File: src/rtl/lcd_cmd_seq.sv
// ----------------------------------------------------------------------------
// lcd_cmd_seq
//
// Controller for the 32-entry LCD command register bank. It owns the bank's
// write side (sel_in plus a held 24-bit command word on ctrl_out) and its read
// side (sel_out). It replays the stored command list to the LCD interface
// engine one entry at a time, using a lcd_start/lcd_done handshake, an idle gap
// after each command and a per-command timeout.
//
// Parameters:
//   GAP_CYCLES     idle clocks after each completed command (0 = no gap)
//   TIMEOUT_CYCLES clocks to wait for lcd_done before aborting (16-bit counter)
//
// Ports:
//   clk, reset   system clock, asynchronous active-high reset
//   host_we      one-cycle request to append host_data to the list
//   host_data    command word {addr[23:16], ctrl[15:8], data[7:0]}
//   host_clear   one-cycle request to empty the list (ignored while running)
//   host_start   one-cycle request to replay entries 0..cmd_count-1
//   host_ack     one-cycle pulse, write accepted
//   cmd_count    number of stored commands, 0..32
//   full         cmd_count == 32
//   overflow     sticky, a write was dropped because the list was full
//   running      sequencer is not idle
//   seq_done     one-cycle pulse, sequence finished or aborted
//   timeout_err  sticky, last sequence aborted on timeout
//   ctrl_out     command word driven to the bank's ctrl_in
//   sel_in       bank write index
//   sel_out      bank read index
//   lcd_start    one-cycle strobe to the LCD engine, bank outputs valid
//   lcd_done     one-cycle pulse from the LCD engine, command completed
// ----------------------------------------------------------------------------
module lcd_cmd_seq #(
    parameter int GAP_CYCLES     = 50,
    parameter int TIMEOUT_CYCLES = 65535
) (
    input  logic        clk,
    input  logic        reset,
    input  logic        host_we,
    input  logic [23:0] host_data,
    input  logic        host_clear,
    input  logic        host_start,
    output logic        host_ack,
    output logic [5:0]  cmd_count,
    output logic        full,
    output logic        overflow,
    output logic        running,
    output logic        seq_done,
    output logic        timeout_err,
    output logic [23:0] ctrl_out,
    output logic [4:0]  sel_in,
    output logic [4:0]  sel_out,
    output logic        lcd_start,
    input  logic        lcd_done
);

    localparam logic [15:0] TIMEOUT_LAST = 16'(TIMEOUT_CYCLES - 1);
    localparam logic [15:0] GAP_LAST     = (GAP_CYCLES > 0) ? 16'(GAP_CYCLES - 1) : 16'd0;
    localparam bit          HAS_GAP      = (GAP_CYCLES > 0);

    typedef enum logic [2:0] {
        IDLE,
        LOAD,
        STROBE,
        WAIT,
        GAP,
        NEXT
    } state_t;

    state_t      state;
    state_t      state_nxt;
    logic [5:0]  idx;
    logic [15:0] cnt;

    logic write_ok;
    logic write_full;
    logic clear_ok;
    logic start_ok;
    logic start_run;
    logic done_seen;
    logic time_up;
    logic gap_end;
    logic last_cmd;
    logic lcd_start_nxt;
    logic seq_done_nxt;

    assign full    = (cmd_count == 6'd32);
    assign running = (state != IDLE);

    // State register; reset drops the sequencer straight back to IDLE.
    always_ff @(posedge clk or posedge reset) begin
        if (reset) begin
            state <= IDLE;
        end else begin
            state <= state_nxt;
        end
    end

    // Next-state logic. One cycle in LOAD gives the bank time to register
    // its outputs for the freshly changed sel_out before the strobe.
    always_comb begin
        state_nxt = state;
        case (state)
            IDLE: begin
                if (start_run) begin
                    state_nxt = LOAD;
                end
            end
            LOAD:   state_nxt = STROBE;
            STROBE: state_nxt = WAIT;
            WAIT: begin
                if (lcd_done) begin
                    state_nxt = HAS_GAP ? GAP : NEXT;
                end else if (time_up) begin
                    state_nxt = IDLE;
                end
            end
            GAP: begin
                if (gap_end) begin
                    state_nxt = NEXT;
                end
            end
            NEXT: begin
                state_nxt = last_cmd ? IDLE : LOAD;
            end
            default: state_nxt = IDLE;
        endcase
    end

    // Output/decision logic. Host writes and clears are only honoured while
    // idle; a clear in the same cycle as a write wins and drops the write.
    always_comb begin
        write_ok      = host_we && (state == IDLE) && !full && !host_clear;
        write_full    = host_we && (state == IDLE) && full && !host_clear;
        clear_ok      = host_clear && (state == IDLE);
        start_ok      = host_start && (state == IDLE);
        start_run     = start_ok && (cmd_count != 6'd0);
        done_seen     = (state == WAIT) && lcd_done;
        time_up       = (state == WAIT) && !lcd_done && (cnt == TIMEOUT_LAST);
        gap_end       = (state == GAP) && (cnt == GAP_LAST);
        last_cmd      = (state == NEXT) && (idx == cmd_count);
        lcd_start_nxt = (state == STROBE);
        seq_done_nxt  = (start_ok && (cmd_count == 6'd0)) || time_up || last_cmd;
    end

    // Write side of the bank. The bank rewrites entry sel_in every clock, so
    // sel_in and ctrl_out move together and otherwise hold; a clear leaves
    // them alone so the last stored entry keeps its value.
    always_ff @(posedge clk or posedge reset) begin
        if (reset) begin
            host_ack  <= 1'b0;
            ctrl_out  <= 24'd0;
            sel_in    <= 5'd0;
            cmd_count <= 6'd0;
            overflow  <= 1'b0;
        end else begin
            host_ack <= write_ok;
            if (clear_ok) begin
                cmd_count <= 6'd0;
                overflow  <= 1'b0;
            end else if (write_ok) begin
                ctrl_out  <= host_data;
                sel_in    <= cmd_count[4:0];
                cmd_count <= cmd_count + 6'd1;
            end else if (write_full) begin
                overflow <= 1'b1;
            end
        end
    end

    // Read side and handshake registers. idx is one bit wider than sel_out so
    // that a full list of 32 can be detected as idx == cmd_count; sel_out only
    // ever takes indices that are still to be replayed, so it holds the last
    // entry read once the sequence ends.
    always_ff @(posedge clk or posedge reset) begin
        if (reset) begin
            idx         <= 6'd0;
            sel_out     <= 5'd0;
            lcd_start   <= 1'b0;
            seq_done    <= 1'b0;
            timeout_err <= 1'b0;
        end else begin
            lcd_start <= lcd_start_nxt;
            seq_done  <= seq_done_nxt;
            if (start_ok) begin
                timeout_err <= 1'b0;
            end else if (time_up) begin
                timeout_err <= 1'b1;
            end
            if (start_run) begin
                idx     <= 6'd0;
                sel_out <= 5'd0;
            end else if (done_seen) begin
                idx <= idx + 6'd1;
            end else if ((state == NEXT) && !last_cmd) begin
                sel_out <= idx[4:0];
            end
        end
    end

    // Shared counter: measures the wait for lcd_done, then the inter-command
    // gap. It restarts on the strobe and again when the command completes.
    always_ff @(posedge clk or posedge reset) begin
        if (reset) begin
            cnt <= 16'd0;
        end else if (state == STROBE) begin
            cnt <= 16'd0;
        end else if (state == WAIT) begin
            cnt <= lcd_done ? 16'd0 : cnt + 16'd1;
        end else if (state == GAP) begin
            cnt <= cnt + 16'd1;
        end
    end

endmodule

File: config.mk
export PLATFORM = ihp-sg13g2
export DESIGN_NAME = lcd_cmd_seq
export DESIGN_NICKNAME = d
export VERILOG_FILES = /design/src/rtl/lcd_cmd_seq.sv
export SDC_FILE = /design/constraint.sdc
export NUM_CORES = 1
export LEC_CHECK = 0
export BUFFER_PORTS_ARGS = -buffer_cell sg13g2_buf_2
export CAP_MARGIN = 20
export CELL_PAD_IN_SITES_DETAIL_PLACEMENT = 0
export CELL_PAD_IN_SITES_GLOBAL_PLACEMENT = 2
export CORE_MARGIN = 25
export CORE_UTILIZATION = 40
export DETAILED_ROUTE_END_ITERATION = 10
export GPL_TIMING_DRIVEN = 0
export PLACE_DENSITY = 0.83
export SYNTH_ARGS = -nofsm -noshare
export SYNTH_HDL_FRONTEND = slang
export SYNTH_SLANG_ARGS = --single-unit
export TNS_END_PERCENT = 100
File: constraint.sdc
create_clock -name clk -period 2.69 [get_ports clk]
set_input_delay 0.269 -clock clk [delete_from_list [all_inputs] [get_ports clk]]
set_output_delay 0.269 -clock clk [all_outputs]
set_load 0.01 [all_outputs]
==> results.py, run 1 <==
metrics = {
    "run_status": {
        "outcome": "finished, violations left",
        "violations": "fanout limit",
    },
    "power": {
        "clockPowerShare": 0.205,
        "vdd_drop_max_uv": 4190,
        "leakage_nw": 477,
        "power_density_mw_per_mm2": 513,
        "p_switching_w": 0.000893,
        "comb_power_share": 0.253,
        "cellInternalPower_w": 0.00281,
        "pwr-share-seq": 0.543,
        "switching_share": 0.241,
    },
    "logic_synthesis": {
        "avgSynthCellArea_um2": 20.6,
        "synth.largest_area_cell": "dfrbpq_1",
        "ys_types": 34,
        "syn_inst": 288,
        "yosys.area.top_type_share": 0.578,
        "yosysMostFrequentCell": "dfrbpq_1",
        "yosysSeqAreaShare": 0.578,
        "synth_seq_cells": 70,
        "synthFlopType": "dfrbpq_1",
        "synth_common_cells": "dfrbpq_1, mux2_1, nor2_1, xor2_1",
        "ys_warn_count": 1,
        "syn_nets": 318,
        "netlist_area_mm2": 0.00593,
        "synthTopCellsByArea": "dfrbpq_1, mux2_1, xor2_1",
    },
    "timing": {
        "rsz0062_at_grt": "false",
        "drv_fanout": 1,
        "clock_skew_ns": 0.00320,
        "relSlewSlack": 0.831,
        "min_period_ns": 1.58,
        "hold_viol": 0,
        "slew_violations": 0,
        "holdWs_ns": 0.129,
        "setup_violations": 0,
        "setup_slack_ns": 1.11,
        "tightest_slew_ns": 0.423,
        "timing.final.crit_share": 0.586,
        "fin_tns_setup_ns": 0,
        "fmax_mhz": 634,
    },
    "critical_path": {
        "worstSetupStartpointType": "register",
        "path_cells": "buf_8 > buf_1 > nor2b_1 > a21o_2 > buf_2 > buf_1 > nand3_1 > or3_1 > a21oi_1",
        "critPathBufInv": 4,
        "path_delay_family": "simple AND/OR/NAND/NOR gates",
        "cpPeakStageDelay_ns": 0.19,
        "critPathArrivalTime_ns": 1.78,
        "r2r_setup_slack_ns": 1.11,
        "cp-end-kind": "register",
        "cpMostUsedCell": "buf_1",
        "critical_path_class": "register to register",
        "crit_fanout": 8,
        "ff2ff_path_depth": 9,
        "cp.depth": 9,
        "cpMaxStageDelayCell": "dfrbpq_1",
        "required_ns": 2.89,
    },
    "global_route": {
        "grt_pass1_vias": 2562,
        "antenna_found_initial": 0,
        "grt_pass1_wl_mm": 17.6,
        "grt_use_total": 0.0536,
        "grt_max_degree": 17,
        "globalRouteOverflowTotal": 0,
    },
    "hold_path": {
        "hold_depth": 2,
        "hold_path_class": "input port to register",
    },
    "placed_design": {
        "io_buffer_count": 76,
        "dp_hpwl_mm": 8.84,
        "dpl_worst_slack_ns": 1.14,
        "gp_congestion": 0.533,
    },
    "detailed_routing": {
        "wl_mm": 11.5,
        "drc": 0,
        "vias_per_cell": 5.85,
        "drt-initial-drc-count": 83,
        "postRouteAntennaNets": 0,
        "via_count": 2412,
        "wl_per_cell_um": 27.9,
        "detail_route.first_pass.iterations": 4,
    },
    "floorplan": {
        "die_w_um": 172,
        "taps": 0,
        "start_util": 0.418,
        "rows": 31,
        "dieArea_mm2": 0.0295,
        "core_mm2": 0.0142,
        "die_h_um": 172,
        "ios": 77,
    },
    "cts": {
        "insertion_delay_ns": 0.33,
        "cts_tree": "built",
        "root_buffer": "buf_4",
        "postCtsSetupBuffers": 0,
        "numCtsBuffers": 17,
        "htreeDepth": 4,
        "clkTransAtPathRegs_ns": 0.03,
        "clockBufferDepth": 2,
        "cts.sinks": 70,
        "cts-hold-fix-buffers": 0,
        "cts_resized": 0,
    },
    "cells_and_area": {
        "fill_cells": 803,
        "drive_gt1_frac": 0.267,
        "nets": 434,
        "n_antenna_cell": 0,
        "syn2layout_area_growth_pct": 21.7,
    },
    "job": {
        "max_cap_viol_count": 0,
    },
}
==> sequential cells by signal, summed over array words and instances (netlist names) <==
name / cells
idx: 6
overflow: 1
host_ack: 1
sel_out: 5
timeout_err: 1
ctrl_out: 24
lcd_start: 1
seq_done: 1
state: 3
cmd_count: 6
sel_in: 5
cnt: 16
==> power by group through the flow <==
stage | Sequential [W] | Combinational, W | Clock (W)
global placement | 0.00203 | 0.000923 | 0
finish | 0.00201 | 0.000934 | 0.000757
CTS | 0.00201 | 0.000958 | 0.000772
global route | 0.00205 | 0.00103 | 0.000813
floorplan | 0.00205 | 0.000516 | 0
detailed placement | 0.00203 | 0.000953 | 0
==> path summary, 6_finish.rpt <==
kind	start	to
min in group asynchronous	reset	sel_out[3]
min	host_data[14]	ctrl_out[14]
max in group asynchronous	reset	sel_out[2]
max reg2reg	state[1]	cnt[7]
max	state[1]	cnt[7]
min reg2reg	overflow	overflow
==> final cells by class <==
type | count | area, um^2 | share of cell area
Buffer | 13 | 161 | 0.0224
Clock buffer | 17 | 392 | 0.0543
Clock inverter | 10 | 54.4 | 0.00754
Inverter | 12 | 65.3 | 0.00905
Multi-Input combinational cell | 193 | 2270 | 0.315
Sequential cell | 70 | 3430 | 0.475
Timing Repair Buffer | 97 | 842 | 0.117
==> placed cells by master, fill, tap and decap left out, types with 7 or more instances in the layout <==
cell / n
nor3_1: 8
buf_1: 25
inv_1: 22
xnor2_1: 11
nand2_1: 14
mux2_1: 34
nor2b_1: 9
buf_2: 79
xor2_1: 19
dfrbpq_1: 70
nand4_1: 14
nor2_1: 28
a21oi_1: 7
buf_8: 18
o21ai_1: 8
==> stage by stage <==
stage                     cell area (um^2)  power (W)  std cells  utilization
final                                 7220    0.00370        412        0.509
after global routing                  7220    0.00389        412        0.509
after CTS                             7220    0.00374        412        0.509
after detailed placement              6770    0.00298        385        0.478
after global placement                6620    0.00295        364        0.467
after floorplan                       5930    0.00257        288            -
==> per-layer routing <==
metal	GRT usage	routed length (um)	up-vias
Metal5	0	0	-
Metal4	0	34	0
Metal3	0.0812	4850	6
Metal2	0.140	6590	1121
Metal1	-	-	1285
==> worst reg2reg max path: cells and delay by family (launching register included) <==
kind | cells | stage delay (ns)
flops | 1 | 0.19
simple gates | 3 | 0.55
compound gates | 2 | 0.19
buf+inv | 4 | 0.53
==> cell families after synthesis <==
| kind of cell | share of synthesized area |
|---|---|
| AND/OR/NAND/NOR | 0.172 |
| flip-flops | 0.578 |
| multiplexers | 0.104 |
| XOR/XNOR | 0.0734 |
| buffers and inverters | 0.0382 |
| AO/OA/AOI/OAI | 0.0340 |
Note: power is estimated with default switching activity, not from simulation.
==> inputs of run 2 (changes only) <==
--- a/config.mk
+++ b/config.mk
@@ -10,10 +10,10 @@
 export CELL_PAD_IN_SITES_DETAIL_PLACEMENT = 0
 export CELL_PAD_IN_SITES_GLOBAL_PLACEMENT = 2
 export CORE_MARGIN = 25
-export CORE_UTILIZATION = 40
+export CORE_UTILIZATION = 34
 export DETAILED_ROUTE_END_ITERATION = 10
 export GPL_TIMING_DRIVEN = 0
-export PLACE_DENSITY = 0.83
+export PLACE_DENSITY = 0.75
 export SYNTH_ARGS = -nofsm -noshare
 export SYNTH_HDL_FRONTEND = slang
 export SYNTH_SLANG_ARGS = --single-unit
==> constraint.sdc (replaced) <==
create_clock -name clk -period 1.3 [get_ports clk]
set_input_delay 0.13 -clock clk [delete_from_list [all_inputs] [get_ports clk]]
set_output_delay 0.13 -clock clk [all_outputs]
set_load 0.01 [all_outputs]
==> run 2 against run 1 <==
The flow still finishes with violations (fanout limit). Final cell count increased by 11%. Sequential share of layout area decreased by 4.4 points. Flip-flop and latch count unchanged. Worst setup slack got worse by 1.0 ns. First-iteration DRC count increased by 77%. Fmax increased by 28%. Global-route usage about the same. Critical path depth decreased by 3. Clock power increased by 110%. Critical path type unchanged. Critical endpoint is now cnt[14]. Largest cell class unchanged.
==> results.py, run 2 (same netlist as run 1, synthesis figures left out) <==
metrics = {
    "floorplan": {
        "start_util": 0.351,
        "core_mm2": 0.0169,
        "ios": 77,
        "rows": 34,
        "die_w_um": 182,
        "dieArea_mm2": 0.0331,
        "taps": 0,
        "die_h_um": 182,
    },
    "power": {
        "total_power_w": 0.00806,
        "power_density_mw_per_mm2": 1010,
        "leakage_nw": 610,
        "vdd_drop_max_uv": 11700,
    },
    "timing": {
        "hold_viol": 0,
        "drv_fanout": 1,
        "fmax_mhz": 814,
        "timing.final.crit_share": 0.945,
        "setup_violations": 0,
        "tightest_slew_ns": 0.253,
        "clock_skew_ns": 0.00852,
        "slew_violations": 0,
        "min_period_ns": 1.23,
        "rsz0062_at_grt": "true",
        "relSlewSlack": 0.899,
        "fin_tns_setup_ns": 0,
    },
    "critical_path": {
        "ff2ff_path_depth": 6,
        "crit_fanout": 7,
        "required_ns": 1.51,
        "reg2reg_from": "cnt[3]",
        "critPathArrivalTime_ns": 1.44,
        "critical_path_class": "register to register",
        "r2r_end": "cnt[14]",
        "cp-end-kind": "register",
        "worstSetupStartpointType": "register",
        "r2r_setup_slack_ns": 0.07,
    },
    "cells_and_area": {
        "n_antenna_cell": 0,
        "finalInstanceArea_mm2": 0.00799,
        "top_regs": "ctrl_out: 24 flops, cnt: 16 flops",
        "top_register": "ctrl_out",
        "layout.cells.most_common_list": "buf_2, dfrbpq_1, buf_1",
        "fill_cells": 1001,
        "nets": 481,
        "syn2layout_area_growth_pct": 34.7,
        "mostFrequentLayoutCell": "buf_2",
        "drive_gt1_frac": 0.298,
        "largest_reg_flops": 24,
    },
    "global_route": {
        "grt_max_degree": 17,
        "antenna_found_initial": 0,
        "use_metal3": 0.0925,
        "grt.busiest_layer": "Metal2",
        "grt_pass1_vias": 2876,
        "grt_pass1_wl_mm": 19.8,
        "globalRouteOverflowTotal": 0,
        "metal2_usage": 0.125,
        "grtUsagemetal4": 0,
        "grt_use_total": 0.0537,
    },
    "run_status": {
        "outcome": "finished, violations left",
        "violations": "fanout limit",
    },
    "placed_design": {
        "gp_congestion": 0.570,
        "placed_area_mm2": 0.00678,
        "dp_hpwl_mm": 9.24,
        "io_buffer_count": 76,
    },
    "cts": {
        "clockBufferDepth": 2,
        "clkTransAtPathRegs_ns": 0.03,
        "insertion_delay_ns": 0.34,
        "cts_tree": "built",
        "numCtsBuffers": 17,
        "root_buffer": "buf_4",
        "cts.sinks": 70,
        "htreeDepth": 4,
    },
    "detailed_routing": {
        "wl_mm": 12.9,
        "detail_route.first_pass.iterations": 4,
        "postRouteAntennaNets": 0,
        "drt-initial-drc-count": 147,
        "wl_per_cell_um": 28.1,
        "drc": 0,
        "vias_per_cell": 5.80,
        "via_count": 2660,
    },
    "hold_path": {
        "hold_path_class": "input port to register",
        "hold_path_startpoint": "lcd_done",
        "hold_depth": 4,
        "hold-path-endpoint": "state[1]",
    },
    "job": {
        "max_cap_viol_count": 0,
    },
}
==> run 2: cell count changes in the layout (fill, tap and decap cells not counted), sizes merged <==
cell | previous run | this run
dlygate4sd3 | 0 | 26
buf | 127 | 148
==> run 2: worst max path at each step <==
stage                            start      endpoint  slack, ns
after global placement        state[2]        idx[5]      -0.07
final                           cnt[3]       cnt[14]       0.07
after detailed placement      state[0]  ctrl_out[15]      -0.29
after CTS                     state[1]        cnt[4]      0.004
after global routing      cmd_count[0]  cmd_count[0]      -0.03
after floorplan                 cnt[1]       cnt[14]       0.15
==> run 2: layer usage <==
metal	routed length, um	share of wire
Metal2	6470	0.50
Metal3	6310	0.49
Metal4	123	0.0095
Metal5	0	0
==> run 2: area by class of cell <==
cell class                      count  area, um^2  share of cell area
Multi-Input combinational cell    193        2320               0.290
Inverter                           12        67.1             0.00841
Buffer                             13         185              0.0232
Sequential cell                    70        3440               0.431
Clock buffer                       17         392              0.0491
Clock inverter                     10        54.4             0.00682
Timing Repair Buffer              144        1530               0.192
==> run 2: worst max-delay path: stages (launching register included) <==
cell and delay, ns:
dfrbpq_1 0.20, and3_2 0.17, and4_1 0.19, buf_8 0.09, nand4_1 0.19, or3_1 0.19
a21oi_1 0.07
==> run 2: through the flow <==
stage	hold WS, ns	utilization	cells	worst slack, ns
detailed placement	0.283	0.401	386	-0.290
CTS	0.0375	0.461	448	0.00433
global route	0.0582	0.473	459	-0.0250
global placement	0.284	0.392	364	-0.0732
finish	0.0579	0.473	459	0.0709
floorplan	0.241	-	288	0.147
==> run 2: power breakdown <==
group	switching (W)	internal (W)	total [W]
Clock	0.000614	0.000950	0.00156
Combinational	0.00107	0.00126	0.00232
Sequential	0.000295	0.00388	0.00417
Total	0.00198	0.00609	0.00806
==> run 2: timing repair <==
| item | 4_1_cts | 5_1_grt |
|---|---|---|
| resized for setup | 21 | 19 |
| pin swaps | 6 | 5 |
| hold buffers | 26 | 0 |
| endpoints found under the hold margin | 26 | 0 |
| setup buffers | 9 | 11 |
| endpoints found under the setup margin | 52 | 47 |
==> inputs of run 3 (changes only) <==
--- a/config.mk
+++ b/config.mk
@@ -5,12 +5,13 @@
 export SDC_FILE = /design/constraint.sdc
 export NUM_CORES = 1
 export LEC_CHECK = 0
+export ABC_AREA = 1
 export BUFFER_PORTS_ARGS = -buffer_cell sg13g2_buf_2
 export CAP_MARGIN = 20
 export CELL_PAD_IN_SITES_DETAIL_PLACEMENT = 0
 export CELL_PAD_IN_SITES_GLOBAL_PLACEMENT = 2
 export CORE_MARGIN = 25
-export CORE_UTILIZATION = 34
+export CORE_UTILIZATION = 33
 export DETAILED_ROUTE_END_ITERATION = 10
 export GPL_TIMING_DRIVEN = 0
 export PLACE_DENSITY = 0.75
==> run 3 against run 2 <==
The run still ends with fanout limit unresolved. Synthesized cell count increased by 16%. Count of clock-buffer cells in the layout stayed put. Combinational power is 23% lower. Non-clock buffer count shrank 24. Critical path type unchanged. Largest power group unchanged.
==> results.py, run 3 <==
metrics = {
    "cts": {
        "root_buffer": "buf_4",
        "clkTransAtPathRegs_ns": 0.03,
        "numCtsBuffers": 17,
        "htreeDepth": 4,
        "insertion_delay_ns": 0.33,
        "clockBufferDepth": 2,
        "cts_tree": "built",
        "cts.sinks": 70,
    },
    "cells_and_area": {
        "layout.cells.most_common_list": "buf_2, dfrbpq_1, nand2_1",
        "final_cells": 490,
        "largest_reg_flops": 24,
        "nets": 512,
        "top_register": "ctrl_out",
        "syn2layout_area_growth_pct": 30.4,
        "mostFrequentLayoutCell": "buf_2",
        "finalInstanceArea_mm2": 0.00771,
        "fill_cells": 1076,
        "drive_gt1_frac": 0.261,
        "top_regs": "ctrl_out: 24 flops, cnt: 16 flops",
        "n_antenna_cell": 0,
    },
    "critical_path": {
        "worstSetupStartpointType": "register",
        "path_delay_family": "simple AND/OR/NAND/NOR gates",
        "cpPeakStageDelay_ns": 0.22,
        "cp-end-kind": "register",
        "r2r_setup_slack_ns": 0.07,
        "r2r_end": "ctrl_out[7]",
        "cp-startpoint": "state[0]",
        "critPathArrivalTime_ns": 1.43,
        "critical_path_class": "register to register",
        "ff2ff_path_depth": 8,
        "required_ns": 1.50,
        "path_cells": "nor2_2 > nand2_2 > nor3_2 > nand2_2 > buf_8 > buf_8 > buf_2 > mux2_1",
        "crit_fanout": 8,
        "reg2reg_from": "state[0]",
        "cpMaxStageDelayCell": "dfrbpq_2",
        "critPathBufInv": 3,
    },
    "detailed_routing": {
        "postRouteAntennaNets": 0,
        "wl_mm": 12.6,
        "vias_per_cell": 5.38,
        "via_count": 2635,
        "wl_metal3_mm": 5.08,
        "wirelength_metal2_mm": 7.49,
        "detail_route.first_pass.iterations": 4,
        "drt-initial-drc-count": 105,
        "wl_per_cell_um": 25.7,
        "wl_metal4_um": 36,
        "drc": 0,
    },
    "placed_design": {
        "io_buffer_count": 76,
        "place_inst": 426,
        "gp_congestion": 0.501,
        "dp_hpwl_mm": 9.58,
        "placed_area_mm2": 0.00672,
    },
    "logic_synthesis": {
        "yosysMostFrequentCell": "dfrbpq_1",
        "synth.largest_area_cell": "dfrbpq_1",
        "syn_inst": 334,
        "netlist_area_mm2": 0.00591,
        "syn_nets": 364,
        "synthFlopType": "dfrbpq_1",
        "synth_seq_cells": 70,
        "yosys.area.top_type_share": 0.580,
        "synth_common_cells": "dfrbpq_1, nand2_1, nor2_1, inv_1, mux2_1",
        "avgSynthCellArea_um2": 17.7,
        "yosysSeqAreaShare": 0.580,
        "ys_warn_count": 1,
        "ys_types": 27,
        "synthTopCellsByArea": "dfrbpq_1, mux2_1, nand2_1",
    },
    "global_route": {
        "grt_max_degree": 17,
        "antenna_found_initial": 0,
        "grt_pass1_wl_mm": 19.1,
        "grt_use_total": 0.0507,
        "grt_pass1_vias": 2833,
        "globalRouteOverflowTotal": 0,
    },
    "hold_path": {
        "hold_depth": 3,
        "hold-path-endpoint": "timeout_err",
        "hold_path_startpoint": "host_start",
        "hold_path_class": "input port to register",
    },
    "timing": {
        "slew_violations": 0,
        "drv_fanout": 1,
        "min_period_ns": 1.23,
        "setup_violations": 0,
        "relSlewSlack": 0.893,
        "tightest_slew_ns": 0.269,
        "clock_skew_ns": 0.00433,
        "hold_viol": 0,
        "timing.final.crit_share": 0.943,
        "fmax_mhz": 816,
    },
    "floorplan": {
        "core_mm2": 0.0176,
        "die_w_um": 184,
        "taps": 0,
        "ios": 77,
        "dieArea_mm2": 0.0338,
        "start_util": 0.336,
        "rows": 35,
        "die_h_um": 184,
    },
    "run_status": {
        "outcome": "finished, violations left",
        "violations": "fanout limit",
    },
    "power": {
        "switching_share": 0.240,
        "leakage_nw": 662,
        "vdd_drop_max_uv": 6580,
        "p_switching_w": 0.00180,
        "comb_power_share": 0.239,
        "cellInternalPower_w": 0.00568,
        "power_density_mw_per_mm2": 970,
        "clockPowerShare": 0.210,
        "pwr-share-seq": 0.551,
    },
    "job": {
        "max_cap_viol_count": 0,
    },
}
==> run 3: cell count changes after synthesis, sizes merged, moves of 5 or more <==
cell	before	now
xor2	19	3
buf	13	4
mux2	34	27
nand3	6	17
inv	12	35
nor2	30	56
xnor2	11	6
o21ai	8	2
nor4	5	0
nand4	14	2
nor3	10	23
nand2	15	58
and2	6	1
==> run 3: layout make-up <==
cell class / count / area [um^2] / area share
repair buffers: 129 / 1320 / 0.172
plain buffers: 4 / 79.8 / 0.0104
inverters: 35 / 201 / 0.0261
clock inverters: 10 / 54.4 / 0.00706
multi-input cells: 225 / 2220 / 0.288
flip-flops and latches: 70 / 3430 / 0.446
clock buffers: 17 / 392 / 0.0508
==> run 3: timing repair <==
action,in CTS,in global routing
hold buffers,22,3
pin swaps,0,5
hold endpoints to repair,22,3
setup buffers,2,10
gates resized for setup,3,9
gates cloned,0,0
endpoints found under the setup margin,31,33
==> run 3: worst max path at each step <==
| stage | endpoint | slack (ns) | cells after the start |
|---|---|---|---|
| final | ctrl_out[7] | 0.07 | 8 |
| after global routing | cnt[14] | -0.02 | 8 |
| after floorplan | ctrl_out[10] | 0.27 | 6 |
| after CTS | cnt[14] | 0.04 | 9 |
| after global placement | cnt[11] | 0.006 | 2 |
| after detailed placement | ctrl_out[9] | -0.08 | 6 |
==> run 3: stage by stage <==
stage	utilization	hold WS (ns)	worst slack, ns	setup TNS [ns]	power, W
2_1_floorplan	-	0.241	0.273	0	0.00508
3_3_place_gp	0.375	0.283	0.00628	0	0.00582
3_5_place_dp	0.382	0.284	-0.0779	-1.52	0.00586
4_1_cts	0.430	0.000610	0.0407	0	0.00750
5_1_grt	0.438	0.0534	-0.0213	-0.0225	0.00787
6_report	0.438	0.0788	0.0746	0	0.00748
==> run 3: worst reg2reg max path, stage by stage, from the launching register on <==
cell and delay (ns):
dfrbpq_2 0.22, nor2_2 0.08, nand2_2 0.10, nor3_2 0.11, nand2_2 0.11, buf_8 0.11
buf_8 0.08, buf_2 0.13, mux2_1 0.16
==> run 3: power groups by stage <==
stage	combinational [W]	sequential [W]	clock, W
3_3_place_gp	0.00168	0.00413	0
4_1_cts	0.00179	0.00412	0.00160
6_report	0.00179	0.00412	0.00157
2_1_floorplan	0.000904	0.00418	0
5_1_grt	0.00199	0.00418	0.00170
3_5_place_dp	0.00172	0.00414	0
==> run 3: kinds of logic (layout without fill, tap and decap cells) <==
logic type             Yosys count  after routing  synth area share
multiplexers                    27             27            0.0835
flip-flops                      70             70             0.580
AND/OR/NAND/NOR                177            177             0.248
XOR/XNOR                         9              9            0.0221
AO/OA/AOI/OAI                   12             12            0.0190
buffers and inverters           39            195            0.0470
==> run 3: layer usage <==
layer,vias up,share of wire,track usage
Metal3,8,0.40,0.0776
Metal4,0,0.0029,0
Metal5,-,0,0
Metal1,1439,-,-
Metal2,1188,0.59,0.131
